### src/rtl/key_cmd_decoder.sv
// PS/2 set-2 scan-code decoder for paddle game controls: prefix FSM, held-key
// flags with stuck-key watchdogs, start edge pulse and pause toggle.
module key_cmd_decoder #(
    parameter logic [7:0]  KEY_UP       = 8'h1D,
    parameter logic [7:0]  KEY_DOWN     = 8'h1B,
    parameter logic [7:0]  KEY_START    = 8'h29,
    parameter logic [7:0]  KEY_PAUSE    = 8'h4D,
    parameter int unsigned HOLD_TIMEOUT = 100_000_000
) (
    input  logic       CLK100MHZ,
    input  logic       RST,
    input  logic [7:0] SCAN_CODE,
    input  logic       SCAN_VALID,
    output logic       MOVE_UP,
    output logic       MOVE_DOWN,
    output logic       START_PULSE,
    output logic       PAUSED,
    output logic [7:0] LAST_KEY
);

    localparam logic [7:0] CODE_BRK     = 8'hF0;
    localparam logic [7:0] CODE_EXT     = 8'hE0;
    localparam logic [7:0] EXT_UP_ARROW = 8'h75;
    localparam logic [7:0] EXT_DN_ARROW = 8'h72;
    localparam int         CNT_W        = $clog2(HOLD_TIMEOUT + 1);
    localparam logic [CNT_W-1:0] CNT_LAST = CNT_W'(HOLD_TIMEOUT - 1);
    localparam logic [CNT_W-1:0] CNT_MAX  = '1;

    typedef enum logic [1:0] {IDLE, BRK, EXT, EXT_BRK} state_t;

    state_t     state_q, state_d;
    logic       start_held_q, start_held_d;
    logic       pause_held_q, pause_held_d;
    logic       paused_q, paused_d;
    logic       start_pulse_q, start_pulse_d;
    logic       move_up_q, move_up_d;
    logic       move_down_q, move_down_d;
    logic [7:0] last_key_q, last_key_d;

    logic       is_ext, is_brk, byte_final, key_ok;
    logic [7:0] key;
    logic       make_ev, brk_ev;
    logic [1:0] mv_make, mv_brk, mv_held_d;

    // Decode the byte that terminates a sequence; extended arrows alias the
    // paddle keys, every other extended code is dropped.
    always_comb begin
        is_ext     = (state_q == EXT) || (state_q == EXT_BRK);
        is_brk     = (state_q == BRK) || (state_q == EXT_BRK);
        byte_final = SCAN_VALID && (SCAN_CODE != CODE_BRK) && (SCAN_CODE != CODE_EXT);
        key        = SCAN_CODE;
        key_ok     = 1'b1;
        if (is_ext) begin
            if (SCAN_CODE == EXT_UP_ARROW) begin
                key = KEY_UP;
            end else if (SCAN_CODE == EXT_DN_ARROW) begin
                key = KEY_DOWN;
            end else begin
                key_ok = 1'b0;
            end
        end
        make_ev    = byte_final && key_ok && !is_brk;
        brk_ev     = byte_final && key_ok && is_brk;
        mv_make[0] = make_ev && (key == KEY_UP);
        mv_make[1] = make_ev && (key == KEY_DOWN);
        mv_brk[0]  = brk_ev && (key == KEY_UP);
        mv_brk[1]  = brk_ev && (key == KEY_DOWN);
    end

    always_comb begin
        state_d = state_q;
        if (SCAN_VALID) begin
            case (state_q)
                IDLE: begin
                    if (SCAN_CODE == CODE_BRK)      state_d = BRK;
                    else if (SCAN_CODE == CODE_EXT) state_d = EXT;
                    else                            state_d = IDLE;
                end
                EXT: begin
                    if (SCAN_CODE == CODE_BRK)      state_d = EXT_BRK;
                    else if (SCAN_CODE == CODE_EXT) state_d = EXT;
                    else                            state_d = IDLE;
                end
                BRK: begin
                    if (SCAN_CODE == CODE_BRK)      state_d = BRK;
                    else if (SCAN_CODE == CODE_EXT) state_d = EXT_BRK;
                    else                            state_d = IDLE;
                end
                default: begin
                    if ((SCAN_CODE == CODE_BRK) || (SCAN_CODE == CODE_EXT)) state_d = EXT_BRK;
                    else                                                    state_d = IDLE;
                end
            endcase
        end
    end

    // Up/down watchdogs: reload on make, count only while held, and force a
    // release after HOLD_TIMEOUT cycles in case the break byte was lost.
    genvar gi;
    generate
        for (gi = 0; gi < 2; gi++) begin : g_wdog
            logic             held_q, held_d;
            logic [CNT_W-1:0] cnt_q, cnt_d;

            always_comb begin
                held_d = held_q;
                cnt_d  = cnt_q;
                if (mv_make[gi]) begin
                    held_d = 1'b1;
                    cnt_d  = '0;
                end else if (mv_brk[gi]) begin
                    held_d = 1'b0;
                    cnt_d  = '0;
                end else if (held_q) begin
                    if (cnt_q >= CNT_LAST) begin
                        held_d = 1'b0;
                        cnt_d  = '0;
                    end else if (cnt_q != CNT_MAX) begin
                        cnt_d = cnt_q + CNT_W'(1);
                    end
                end
            end

            always_ff @(posedge CLK100MHZ or negedge RST) begin
                if (!RST) begin
                    held_q <= 1'b0;
                    cnt_q  <= '0;
                end else begin
                    held_q <= held_d;
                    cnt_q  <= cnt_d;
                end
            end

            assign mv_held_d[gi] = held_d;
        end
    endgenerate

    always_comb begin
        start_held_d  = start_held_q;
        pause_held_d  = pause_held_q;
        paused_d      = paused_q;
        start_pulse_d = 1'b0;
        last_key_d    = last_key_q;
        if (make_ev && !is_ext) begin
            last_key_d = SCAN_CODE;
        end
        if (make_ev && (key == KEY_START)) begin
            start_pulse_d = !start_held_q;
            start_held_d  = 1'b1;
        end else if (brk_ev && (key == KEY_START)) begin
            start_held_d = 1'b0;
        end
        if (make_ev && (key == KEY_PAUSE)) begin
            paused_d     = paused_q ^ !pause_held_q;
            pause_held_d = 1'b1;
        end else if (brk_ev && (key == KEY_PAUSE)) begin
            pause_held_d = 1'b0;
        end
        // Outputs are built from next-state flags so they show one cycle after the byte.
        move_up_d   = mv_held_d[0] && !mv_held_d[1] && !paused_d;
        move_down_d = mv_held_d[1] && !mv_held_d[0] && !paused_d;
    end

    always_ff @(posedge CLK100MHZ or negedge RST) begin
        if (!RST) begin
            state_q       <= IDLE;
            start_held_q  <= 1'b0;
            pause_held_q  <= 1'b0;
            paused_q      <= 1'b0;
            start_pulse_q <= 1'b0;
            move_up_q     <= 1'b0;
            move_down_q   <= 1'b0;
            last_key_q    <= 8'h00;
        end else begin
            state_q       <= state_d;
            start_held_q  <= start_held_d;
            pause_held_q  <= pause_held_d;
            paused_q      <= paused_d;
            start_pulse_q <= start_pulse_d;
            move_up_q     <= move_up_d;
            move_down_q   <= move_down_d;
            last_key_q    <= last_key_d;
        end
    end

    assign MOVE_UP     = move_up_q;
    assign MOVE_DOWN   = move_down_q;
    assign START_PULSE = start_pulse_q;
    assign PAUSED      = paused_q;
    assign LAST_KEY    = last_key_q;

endmodule

### config.mk
export PLATFORM = asap7
export DESIGN_NAME = key_cmd_decoder
export DESIGN_NICKNAME = d
export VERILOG_FILES = /design/src/rtl/key_cmd_decoder.sv
export SDC_FILE = /design/constraint.sdc
export NUM_CORES = 1
export LEC_CHECK = 0
export BUFFER_PORTS_ARGS = -buffer_cell BUFx2_ASAP7_75t_R
export CAP_MARGIN = 5
export CORE_ASPECT_RATIO = 2
export CORE_MARGIN = 3
export CORE_UTILIZATION = 53
export CORNER = BC
export CTS_CLUSTER_SIZE = 14
export DETAILED_ROUTE_END_ITERATION = 16
export GPL_ROUTABILITY_DRIVEN = 0
export PLACE_DENSITY = 0.81
export SLEW_MARGIN = 20
export SYNTH_ARGS = -nofsm -noshare
export SYNTH_HDL_FRONTEND = slang
export SYNTH_SLANG_ARGS = --single-unit
### constraint.sdc
# times in ps, capacitances in fF
create_clock -name CLK100MHZ -period 330 [get_ports CLK100MHZ]
set_input_delay 33 -clock CLK100MHZ [delete_from_list [all_inputs] [get_ports CLK100MHZ]]
set_output_delay 33 -clock CLK100MHZ [all_outputs]
set_load 1 [all_outputs]
==> reports/results.ini, run 1 <==
[worst_setup_path]
worstPathMaxFanout=14
critical_path_arrival_ps=329
r2r_cells=8
crit_type=reg -> reg
start_kind=flip-flop
crit_required_ps=363
cp-end-kind=flip-flop
reg2reg_from=state_q[1]
startpoint=state_q[1]

[worst_hold_path]
hold_depth=2
hold_class=in -> reg
min_from=SCAN_CODE[4]

[clock_network]
path_clk_slew_ps=18
clk_latency_ps=47
cts_buffers=9
clock_path_buffers=2
cts_tree=done
ctsResizeCount=0
holdBufCountCts=0
cts_setup_buffers=0
clock-sinks=72
cts-root-buf=BUFx4
htreeDepth=3

[finish]
syn2layout_area_growth_pct=16.1
final_cell_mix=DFFASRHQNx1, TIEHIx1, INVx1
final.fill_count=531
layout.nets=488
drive_gt1_share_pct=23.7
finish.instance_area_um2=65.0
diodes=0
fin_cells=585

[detailed_routing]
dr_wl_m3_um=631
wl_per_cell_um=1.80
viasPerCell=6.57
vias=3844
postRouteWirelength_um=1050
routed-wl-m4_um=58
drtPass1Iterations=4
drc_errors=0
m2Wirelength_um=303
ant_nets=0
drtIter0Drc=174

[pwr]
vdd_drop_max_mv=2.66
total_power_mw=0.562
sw_frac_of_total_pct=34.6
clock_power_share_pct=36.6
leakagePower_nw=29.4
p_seq_share_pct=45.4
power_frac_comb_pct=18.0
p_int_mw=0.368
p_sw_mw=0.195
power.density_nw_per_um2=8650

[die]
num_rows=52
die_area_um2=272
die_x_um=13.3
die_h_um=20.5
start_util_pct=55.1
ios=23
core-area_um2=102

[placement]
dpl_cell_area_um2=62.6
dp_hpwl_um=795
dpl.cell_count=564
place.port_buffers=22
dp_slack_ps=40.6

[timing]
tightest_slew_ps=99.7
final-max-slew-violation-count=0
post-route-min-period_ps=296
fin_setup_tns_ps=0
finalHoldViolCount=0
finClkSkew_ps=3.10
finalSetupViolations=0
rsz0062_at_grt=false
setup_ws_ps=33.7
final.period_utilization_pct=89.8
fmax_ghz=3.38
max-slew-margin-rel_pct=68.9

[grt]
grt_use_total_pct=4.73
overflow=0
grt_max_degree=73
grt_pass1_wl_um=1740
grt_pass1_vias=3733

[yosys]
yosys_warnings=1
synth.cell_area_um2=56.0
avgSynthCellArea_um2=0.147
syn_inst=380
synth-seq-area-share_pct=48.8
yosysUniqueCellTypes=36
ys_seq_elements=72

[run]
max_cap_viol_count=0

[status]
status=finished clean

==> power groups by stage <==
stage                     Combinational, mW  Sequential [mW]  Clock (mW)
after detailed placement             0.0972            0.262           0
final                                 0.101            0.255       0.206
after global routing                  0.108            0.257       0.217
after CTS                            0.0975            0.256       0.207
after global placement               0.0960            0.261           0
after floorplan                      0.0739            0.258           0
==> metrics by stage <==
step	hold slack (ps)	util, %
final	3.40	64.0
after global routing	1.42	64.0
after CTS	0.443	63.1
after detailed placement	39.7	61.6
after global placement	38.9	61.6
after floorplan	16.1	-
==> registers in the layout, summed over array words and instances, names as in the netlist <==
name / flops
g_wdog.cnt_q: 54
LAST_KEY: 8
g_wdog.held_q: 2
state_q: 2
MOVE_DOWN: 1
MOVE_UP: 1
PAUSED: 1
START_PULSE: 1
pause_held_q: 1
start_held_q: 1
==> critical path, stage by stage, from the launching register on <==
cell         delay [ps]
DFFASRHQNx1          54
OR2x2                21
OR4x1                26
AO21x2               25
AO21x1               20
AND2x2               29
OR4x1                61
OR3x1                32
AOI21x1              10
==> synth_stat cells <==
cell         instances  area (um^2)
OR2x4                2        0.233
BUFx2                7        0.510
OR4x1               22         2.25
AOI211x1             1        0.175
AO211x2              1        0.233
INVx1               43         1.88
AND4x1               2        0.204
AND3x1              28         2.45
AO221x1              1        0.146
OA22x2               1        0.146
OA33x2               1        0.146
NAND2x1             17         1.49
OR4x2                5        0.583
AOI21x1             10         1.17
NOR3x1               1        0.160
TIEHIx1              1       0.0437
OA211x2             13         1.52
NOR2x1              13         1.14
AO21x2               1        0.102
OR3x2                1        0.102
OR2x2               10        0.875
OA21x2              10         1.02
XNOR2x2              3        0.481
DFFASRHQNx1         72         27.3
XOR2x2               7         1.12
AND5x1               2        0.233
BUFx3                5        0.437
OR3x1               28         2.45
NAND3x1              1        0.160
OR5x1                6        0.700
OAI21x1             26         3.03
BUFx4f               1        0.117
AO21x1              22         1.92
AND3x2               1        0.102
BUFx6f               1        0.146
AND2x2              14         1.22
==> cell type report <==
| cell class | instances | area, um^2 | area share [%] |
|---|---|---|---|
| inverters | 43 | 1.88 | 2.89 |
| well taps | 104 | 3.03 | 4.66 |
| repair buffers | 29 | 2.62 | 4.04 |
| flip-flops and latches | 72 | 27.3 | 42.0 |
| multi-input cells | 250 | 25.6 | 39.3 |
| clock inverters | 5 | 0.394 | 0.605 |
| clock buffers | 10 | 1.09 | 1.68 |
| tie cells | 72 | 3.15 | 4.84 |
==> kinds of logic after synthesis <==
group | Yosys count | share of synthesized area (%)
other cells | 1 | 0.0781
flops | 72 | 48.8
simple gates | 153 | 25.6
xor+xnor | 10 | 2.86
compound gates | 87 | 17.2
buf+inv | 57 | 5.52
==> final timing paths <==
path	to	slack (ps)
worst max-delay path	g_wdog[0].cnt_q[26]	34
worst min-delay path	LAST_KEY[4]	3
worst max register to register	g_wdog[0].cnt_q[26]	34
worst min register to register	g_wdog[1].cnt_q[7]	41
max in group asynchronous	g_wdog[1].cnt_q[1]	278
min in group asynchronous	g_wdog[1].cnt_q[22]	7
==> routing by layer <==
layer | track usage (%) | vias up | share of wire (%)
M3 | 11.2 | 205 | 60
M7 | 0 | - | 0
M4 | 1.02 | 50 | 5.5
M6 | 0 | 0 | 0
M1 | - | 1456 | -
M5 | 2.25 | 0 | 5.6
M2 | 8.10 | 2133 | 29
No activity file was read; power rests on OpenSTA's default activity.
==> run 2, diff against run 1 <==
==> constraint.sdc (replaced) <==
# times in ps, capacitances in fF
create_clock -name CLK100MHZ -period 310 [get_ports CLK100MHZ]
set_input_delay 31 -clock CLK100MHZ [delete_from_list [all_inputs] [get_ports CLK100MHZ]]
set_output_delay 31 -clock CLK100MHZ [all_outputs]
set_load 5 [all_outputs]
==> run 2 against run 1 <==
Net effect:
- non-clock buffer count stayed put
- sequential power is 7% higher
- global-route usage is 0.20 points lower
- clock power is 31% higher
- clock skew is 0.82 ps higher
- combinational power is 16% higher
- first-iteration DRC count is 12% lower
- highest routed layer unchanged
==> reports/results.ini, run 2 (synthesized netlist as in run 1, its figures left out) <==
[timing]
fin_setup_tns_ps=0  ; unchanged
max-slew-margin-rel_pct=64.5  ; -4.4 points
final-max-slew-violation-count=0  ; unchanged
finalSetupViolations=0  ; unchanged
final.period_utilization_pct=92.7  ; +2.9 points
finClkSkew_ps=3.93  ; +0.825 ps
fmax_ghz=3.48  ; +3.1%
tightest_slew_ps=114  ; +14.0 ps
post-route-min-period_ps=287  ; -8.95 ps
rsz0062_at_grt=false
finalHoldViolCount=0  ; unchanged
setup_ws_ps=22.7  ; -11.0 ps
whs_ps=2.06  ; -1.33 ps

[worst_hold_path]
hold_class=in -> reg

[finish]
largest_reg_flops=54  ; unchanged
regMostFlops=g_wdog.cnt_q
finalCoreUtilization_pct=64.1  ; +0.072 points
diodes=0  ; unchanged
syn2layout_area_growth_pct=16.3
final_cell_mix=DFFASRHQNx1, TIEHIx1, INVx1
layout.nets=488  ; unchanged
drive_gt1_share_pct=23.9  ; +0.16 points

[pwr]
leakagePower_nw=29.6  ; +0.73%
power.density_nw_per_um2=10100  ; +17%
vdd_drop_max_mv=2.47  ; -7.3%

[clock_network]
cts_tree=done
clock_path_buffers=2  ; unchanged
clk_latency_ps=48  ; about the same
htreeDepth=3  ; unchanged
cts-root-buf=BUFx4
clock-sinks=72  ; unchanged
cts_buffers=9  ; unchanged
path_clk_slew_ps=17  ; about the same

[die]
ios=23  ; unchanged
die_x_um=13.3  ; unchanged
die_h_um=20.5  ; unchanged
start_util_pct=55.1  ; unchanged
die_area_um2=272  ; unchanged
num_rows=52  ; unchanged
core-area_um2=102  ; unchanged

[grt]
grt_use_total_pct=4.53  ; -0.20 points
grt_pass1_wl_um=1670  ; -3.9%
grt_pass1_vias=3721  ; -0.32%
overflow=0  ; unchanged
grt_max_degree=42  ; -42%

[status]
status=finished clean

[detailed_routing]
drtPass1Iterations=4  ; unchanged
viasPerCell=6.50  ; -1.1%
wl_per_cell_um=1.74  ; -3.4%
vias=3807  ; -0.96%
drc_errors=0  ; unchanged
drtIter0Drc=153  ; -12%
postRouteWirelength_um=1020  ; -3.2%
ant_nets=0  ; unchanged

[placement]
dp_slack_ps=29.4  ; -11.2 ps
dp_hpwl_um=789  ; -0.80%
place.port_buffers=22  ; unchanged

[worst_setup_path]
reg2reg_from=state_q[1]
startpoint=state_q[1]
r2r_cells=8  ; unchanged
crit_required_ps=342  ; -20 ps
start_kind=flip-flop
crit_type=reg -> reg
critical_path_arrival_ps=320  ; -9 ps
cp-endpoint=g_wdog[1].cnt_q[26]
r2r_end=g_wdog[1].cnt_q[26]
worstPathMaxFanout=9  ; -5
cp-end-kind=flip-flop
regToRegSetupSlack_ps=23  ; -11 ps

[run]
max_cap_viol_count=0  ; unchanged

==> run 2: changes by cell type in the layout (fill, tap and decap cells not counted) <==
cell / delta
BUFx8: +1
BUFx6f: +1
BUFx2: +1
BUFx3: +2
INVx3: -2
BUFx16f: -2
INVx4: -2
BUFx12: +2
==> run 2: how the worst min path moves through the flow <==
stage / startpoint / to / slack [ps] / depth (start not counted)
floorplan: RST / LAST_KEY[0] / 14 / 0
global placement: g_wdog[1].cnt_q[7] / g_wdog[1].cnt_q[7] / 39 / 1
detailed placement: g_wdog[1].cnt_q[7] / g_wdog[1].cnt_q[7] / 40 / 1
CTS: RST / g_wdog[1].cnt_q[18] / 0.3 / 1
global route: SCAN_CODE[5] / LAST_KEY[5] / 0.1 / 2
finish: SCAN_CODE[5] / LAST_KEY[5] / 2 / 2
==> run 2: metrics by stage <==
step                std cells  area, um^2  power [mW]
floorplan                 451        59.1       0.364
global placement          567        62.9       0.392
detailed placement        567        62.9       0.394
CTS                       585        65.0       0.660
global route              586        65.1       0.676
finish                    586        65.1       0.658
==> run 2: per-layer routing <==
metal | GRT usage [%] | part of all wire (%) | vias up | routed length [um]
M4 | 1.12 | 5.5 | 40 | 56
M7 | 0 | 0 | - | 0
M1 | - | - | 1457 | -
M3 | 10.9 | 60 | 179 | 612
M2 | 7.57 | 29 | 2131 | 299
M5 | 1.98 | 4.8 | 0 | 49
M6 | 0 | 0 | 0 | 0
==> run 2: power by group <==
| part | switching [mW] | leakage [nW] | total, mW | internal [mW] |
|---|---|---|---|---|
| Clock | 0.118 | 1.58 | 0.269 | 0.151 |
| Sequential | 0.0240 | 7.43 | 0.272 | 0.248 |
| Combinational | 0.0684 | 20.6 | 0.117 | 0.0486 |
| Total | 0.210 | 29.6 | 0.658 | 0.448 |
==> run 2: what timing repair did <==
item | CTS | global route
resized for setup | 0 | 0
setup buffers | 0 | 0
hold buffers | 2 | 1
endpoints found under the hold margin | 2 | 3
==> run 2: cell type report <==
class                      count  area (um^2)
tap                          104         3.03
fill                         515         36.5
multi-input combinational    250         25.6
timing repair buffer          29         2.23
inverter                      43         1.88
sequential                    72         27.3
clock inverter                 1       0.0729
tie                           72         3.15
clock buffer                  15         1.88
==> run 2: critical path, cell delays in order, from the launching register on <==
cell and delay [ps]:
DFFASRHQNx1 54, OR2x2 21, OR4x1 26, AO21x2 26, AO211x2 25, OA21x2 28
OR4x1 50, OR3x1 31, AOI21x1 11
==> run 3, diff against run 2 <==
--- a/config.mk
+++ b/config.mk
@@ -5,6 +5,7 @@
 export SDC_FILE = /design/constraint.sdc
 export NUM_CORES = 1
 export LEC_CHECK = 0
+export ABC_AREA = 1
 export BUFFER_PORTS_ARGS = -buffer_cell BUFx2_ASAP7_75t_R
 export CAP_MARGIN = 5
 export CORE_ASPECT_RATIO = 2
@@ -14,7 +15,7 @@
 export CTS_CLUSTER_SIZE = 14
 export DETAILED_ROUTE_END_ITERATION = 16
 export GPL_ROUTABILITY_DRIVEN = 0
-export PLACE_DENSITY = 0.81
+export PLACE_DENSITY = 0.8
 export SLEW_MARGIN = 20
 export SYNTH_ARGS = -nofsm -noshare
 export SYNTH_HDL_FRONTEND = slang
==> run 3 against run 2 <==
Net effect:
- maximum frequency increased by 3.9%
- first-iteration DRC count fell by 41%
- combinational power increased by 96%
- via count grew 39%
- clock skew shrank 0.64 ps
- sequential cell count did not move
- worst hold slack gained 1.2 ps
- final area up 40%
- worst setup slack gained 11 ps
- core utilization fell by 3.6 points
- area after synthesis increased by 46%
- critical endpoint is now g_wdog[1].cnt_q[21]
- sequential power up 13%
==> reports/results.ini, run 3 <==
[detailed_routing]
drc_errors=0  ; unchanged
viasPerCell=6.11  ; -5.9%
vias=5293  ; +39%
drtPass1Iterations=4  ; unchanged
wl_per_cell_um=1.69  ; -2.9%
postRouteWirelength_um=1460  ; +44%
ant_nets=0  ; unchanged
drtIter0Drc=91  ; -41%

[finish]
diodes=0  ; unchanged
drive_gt1_share_pct=19.1  ; -4.8 points
largest_reg_flops=54  ; unchanged
final_cell_mix=NAND2x1, INVx1, OAI21x1
syn2layout_area_growth_pct=11.7
regMostFlops=g_wdog.cnt_q
layout.nets=744  ; +52%
multi_input_area_um2=48.2  ; +89%
final.fill_count=835  ; +62%
final_common_cell=NAND2x1
register_area_um2=27.3  ; unchanged

[worst_setup_path]
crit_type=reg -> reg
critical_path_arrival_ps=309  ; -10 ps
crit_family=simple AND/OR/NAND/NOR gates
cp_num_buf_inv=1  ; +1
r2r_end=g_wdog[1].cnt_q[21]
critPathMostFrequentCell=NAND2x1
slowest_stage=DFFASRHQNx1
regToRegSetupSlack_ps=34  ; +11 ps
worstPathMaxFanout=15  ; +6
r2r_cells=11  ; +3
reg2reg_from=g_wdog[1].cnt_q[0]
path_cells=NOR2x2 > NAND2x2 > NOR2x2 > NAND2x1 > NAND2x1 > NAND2x1 > NAND2x1 > AOI21x1 > BUFx3 > OAI21x1 > OAI21x1
start_kind=flip-flop
crit_required_ps=343  ; about the same
startpoint=g_wdog[1].cnt_q[0]
cpPeakStageDelay_ps=58  ; +5 ps
cp-end-kind=flip-flop
worst-path-stages=11  ; +3

[yosys]
synth_commonest_cells=NAND2x1, INVx1, OAI21x1, DFFASRHQNx1, NOR2x1
synth-seq-area-share_pct=33.4  ; -15 points
synth.most_common_cell=NAND2x1
synth.cell_area_um2=81.8  ; +46%
syn_inst=639  ; +68%
ys_top_cells_by_area=DFFASRHQNx1, NAND2x1, OAI21x1, NOR2x1, XOR2x2
yosysUniqueCellTypes=27  ; -25%
yosys_warnings=1  ; unchanged
avgSynthCellArea_um2=0.128  ; -13%
synth_top_area_share_pct=33.4  ; -15 points
async_flop_share_pct=100  ; unchanged
ys_seq_elements=72  ; unchanged
yosysTopAreaCell=DFFASRHQNx1
synthFlopType=DFFASRHQNx1

[grt]
overflow=0  ; unchanged
grt_pass1_wl_um=2420  ; +45%
grt_max_degree=43  ; +2.4%
grt_pass1_vias=5328  ; +43%
grt_use_total_pct=5.25  ; +0.71 points

[timing]
finalSetupViolations=0  ; unchanged
final-max-slew-violation-count=0  ; unchanged
setup_ws_ps=33.6  ; +10.9 ps
finClkSkew_ps=3.29  ; -0.642 ps
post-route-min-period_ps=276  ; -10.9 ps
rsz0062_at_grt=false
fmax_ghz=3.62  ; +3.9%
tightest_slew_ps=156  ; +42.2 ps
final.period_utilization_pct=89.2  ; -3.5 points
fin_setup_tns_ps=0  ; unchanged
max-slew-margin-rel_pct=51.3  ; -13 points
finalHoldViolCount=0  ; unchanged

[worst_hold_path]
hold_class=in -> reg
min_from=SCAN_CODE[6]
hold-path-endpoint=LAST_KEY[6]
hold_depth=2  ; unchanged

[clock_network]
htreeDepth=3  ; unchanged
cts_setup_buffers=0  ; unchanged
clock_path_buffers=2  ; unchanged
cts-root-buf=BUFx4
cts_tree=done
cts_buffers=9  ; unchanged
path_clk_slew_ps=16  ; about the same
clock-sinks=72  ; unchanged
clk_latency_ps=48  ; about the same

[die]
num_rows=64  ; +23%
start_util_pct=54.1  ; -0.99 points
die_area_um2=348  ; +28%
die_h_um=23.6  ; +15%
ios=23  ; unchanged
die_x_um=14.8  ; +11%
core-area_um2=151  ; +49%

[pwr]
leakagePower_nw=47.9  ; +62%
vdd_drop_max_mv=2.74  ; +11%
power.density_nw_per_um2=8850  ; -12%

[placement]
dp_hpwl_um=1160  ; +46%
place.port_buffers=22  ; unchanged
dp_slack_ps=36.5  ; +7.07 ps

[status]
status=finished clean

[run]
max_cap_viol_count=0  ; unchanged

run 3: changes by cell type after synthesis, sizes merged, moves of 11 or more:
cell	before	now
AO21	23	12
INV	43	98
XOR2	7	31
NAND2	17	129
OR4	27	6
AOI21	10	29
OR2	12	0
OA211	13	0
NOR2	13	82
OR3	29	1
NAND3	1	15
OAI21	26	73
run 3: cell families (layout without fill, tap and decap cells):
group	count (synthesis)	in the layout	share of synthesized area, %
AOI/OAI and AO/OA	125	125	17.4
xor gates and xnor gates	31	31	6.08
buffers and inverters	118	146	7.63
DFF	72	72	33.4
other	1	72	0.0535
and+or+nand+nor	292	292	35.5
run 3: repair_timing:
action	CTS	global route
hold buffers	2	0
endpoints found under the hold margin	2	0
resized for setup	0	0
run 3: layer usage:
| metal | vias to the layer above | wire length (um) | global-route usage, % |
|---|---|---|---|
| M6 | 0 | 0 | 0 |
| M1 | 2118 | - | - |
| M3 | 185 | 906 | 13.1 |
| M4 | 37 | 80 | 1.38 |
| M2 | 2953 | 437 | 8.75 |
| M5 | 0 | 37 | 1.60 |
| M7 | - | 0 | 0 |
run 3: through the flow:
| step | power [mW] | instances | area, um^2 | hold slack, ps | util (%) |
|---|---|---|---|---|---|
| 2_1_floorplan | 0.504 | 710 | 84.9 | 14.1 | - |
| 3_3_place_gp | 0.535 | 848 | 89.3 | 39.5 | 59.1 |
| 3_5_place_dp | 0.541 | 848 | 89.3 | 40.1 | 59.1 |
| 4_1_cts | 0.814 | 866 | 91.4 | 1.06 | 60.5 |
| 5_1_grt | 0.834 | 866 | 91.4 | 0.274 | 60.5 |
| 6_report | 0.809 | 866 | 91.4 | 3.25 | 60.5 |
run 3: power breakdown:
part	leakage [nW]	total [mW]	switching (mW)	internal (mW)
Clock	1.58	0.274	0.123	0.151
Combinational	38.7	0.229	0.140	0.0887
Sequential	7.67	0.306	0.0340	0.272
Total	47.9	0.809	0.297	0.512
run 3: worst reg2reg max path, stage by stage, from the launching register on:
cell	delay, ps
DFFASRHQNx1	58
NOR2x2	20
NAND2x2	20
NOR2x2	17
NAND2x1	21
NAND2x1	10
NAND2x1	16
NAND2x1	10
AOI21x1	18
BUFx3	41
OAI21x1	20
OAI21x1	11
run 3: layout make-up:
type / instances / area share (%)
inverters: 98 / 4.78
clock inverters: 1 / 0.0797
clock buffers: 15 / 2.06
flip-flops and latches: 72 / 29.9
multi-input cells: 448 / 52.8
repair buffers: 32 / 2.93
tie cells: 72 / 3.44
well taps: 128 / 4.08
run 3: worst max path at each step:
stage / endpoint / slack [ps]
2_1_floorplan: g_wdog[1].cnt_q[10] / 54
3_3_place_gp: g_wdog[1].cnt_q[21] / 43
3_5_place_dp: g_wdog[1].cnt_q[25] / 36
4_1_cts: g_wdog[1].cnt_q[21] / 34
5_1_grt: g_wdog[1].cnt_q[25] / 22
6_report: g_wdog[1].cnt_q[21] / 34
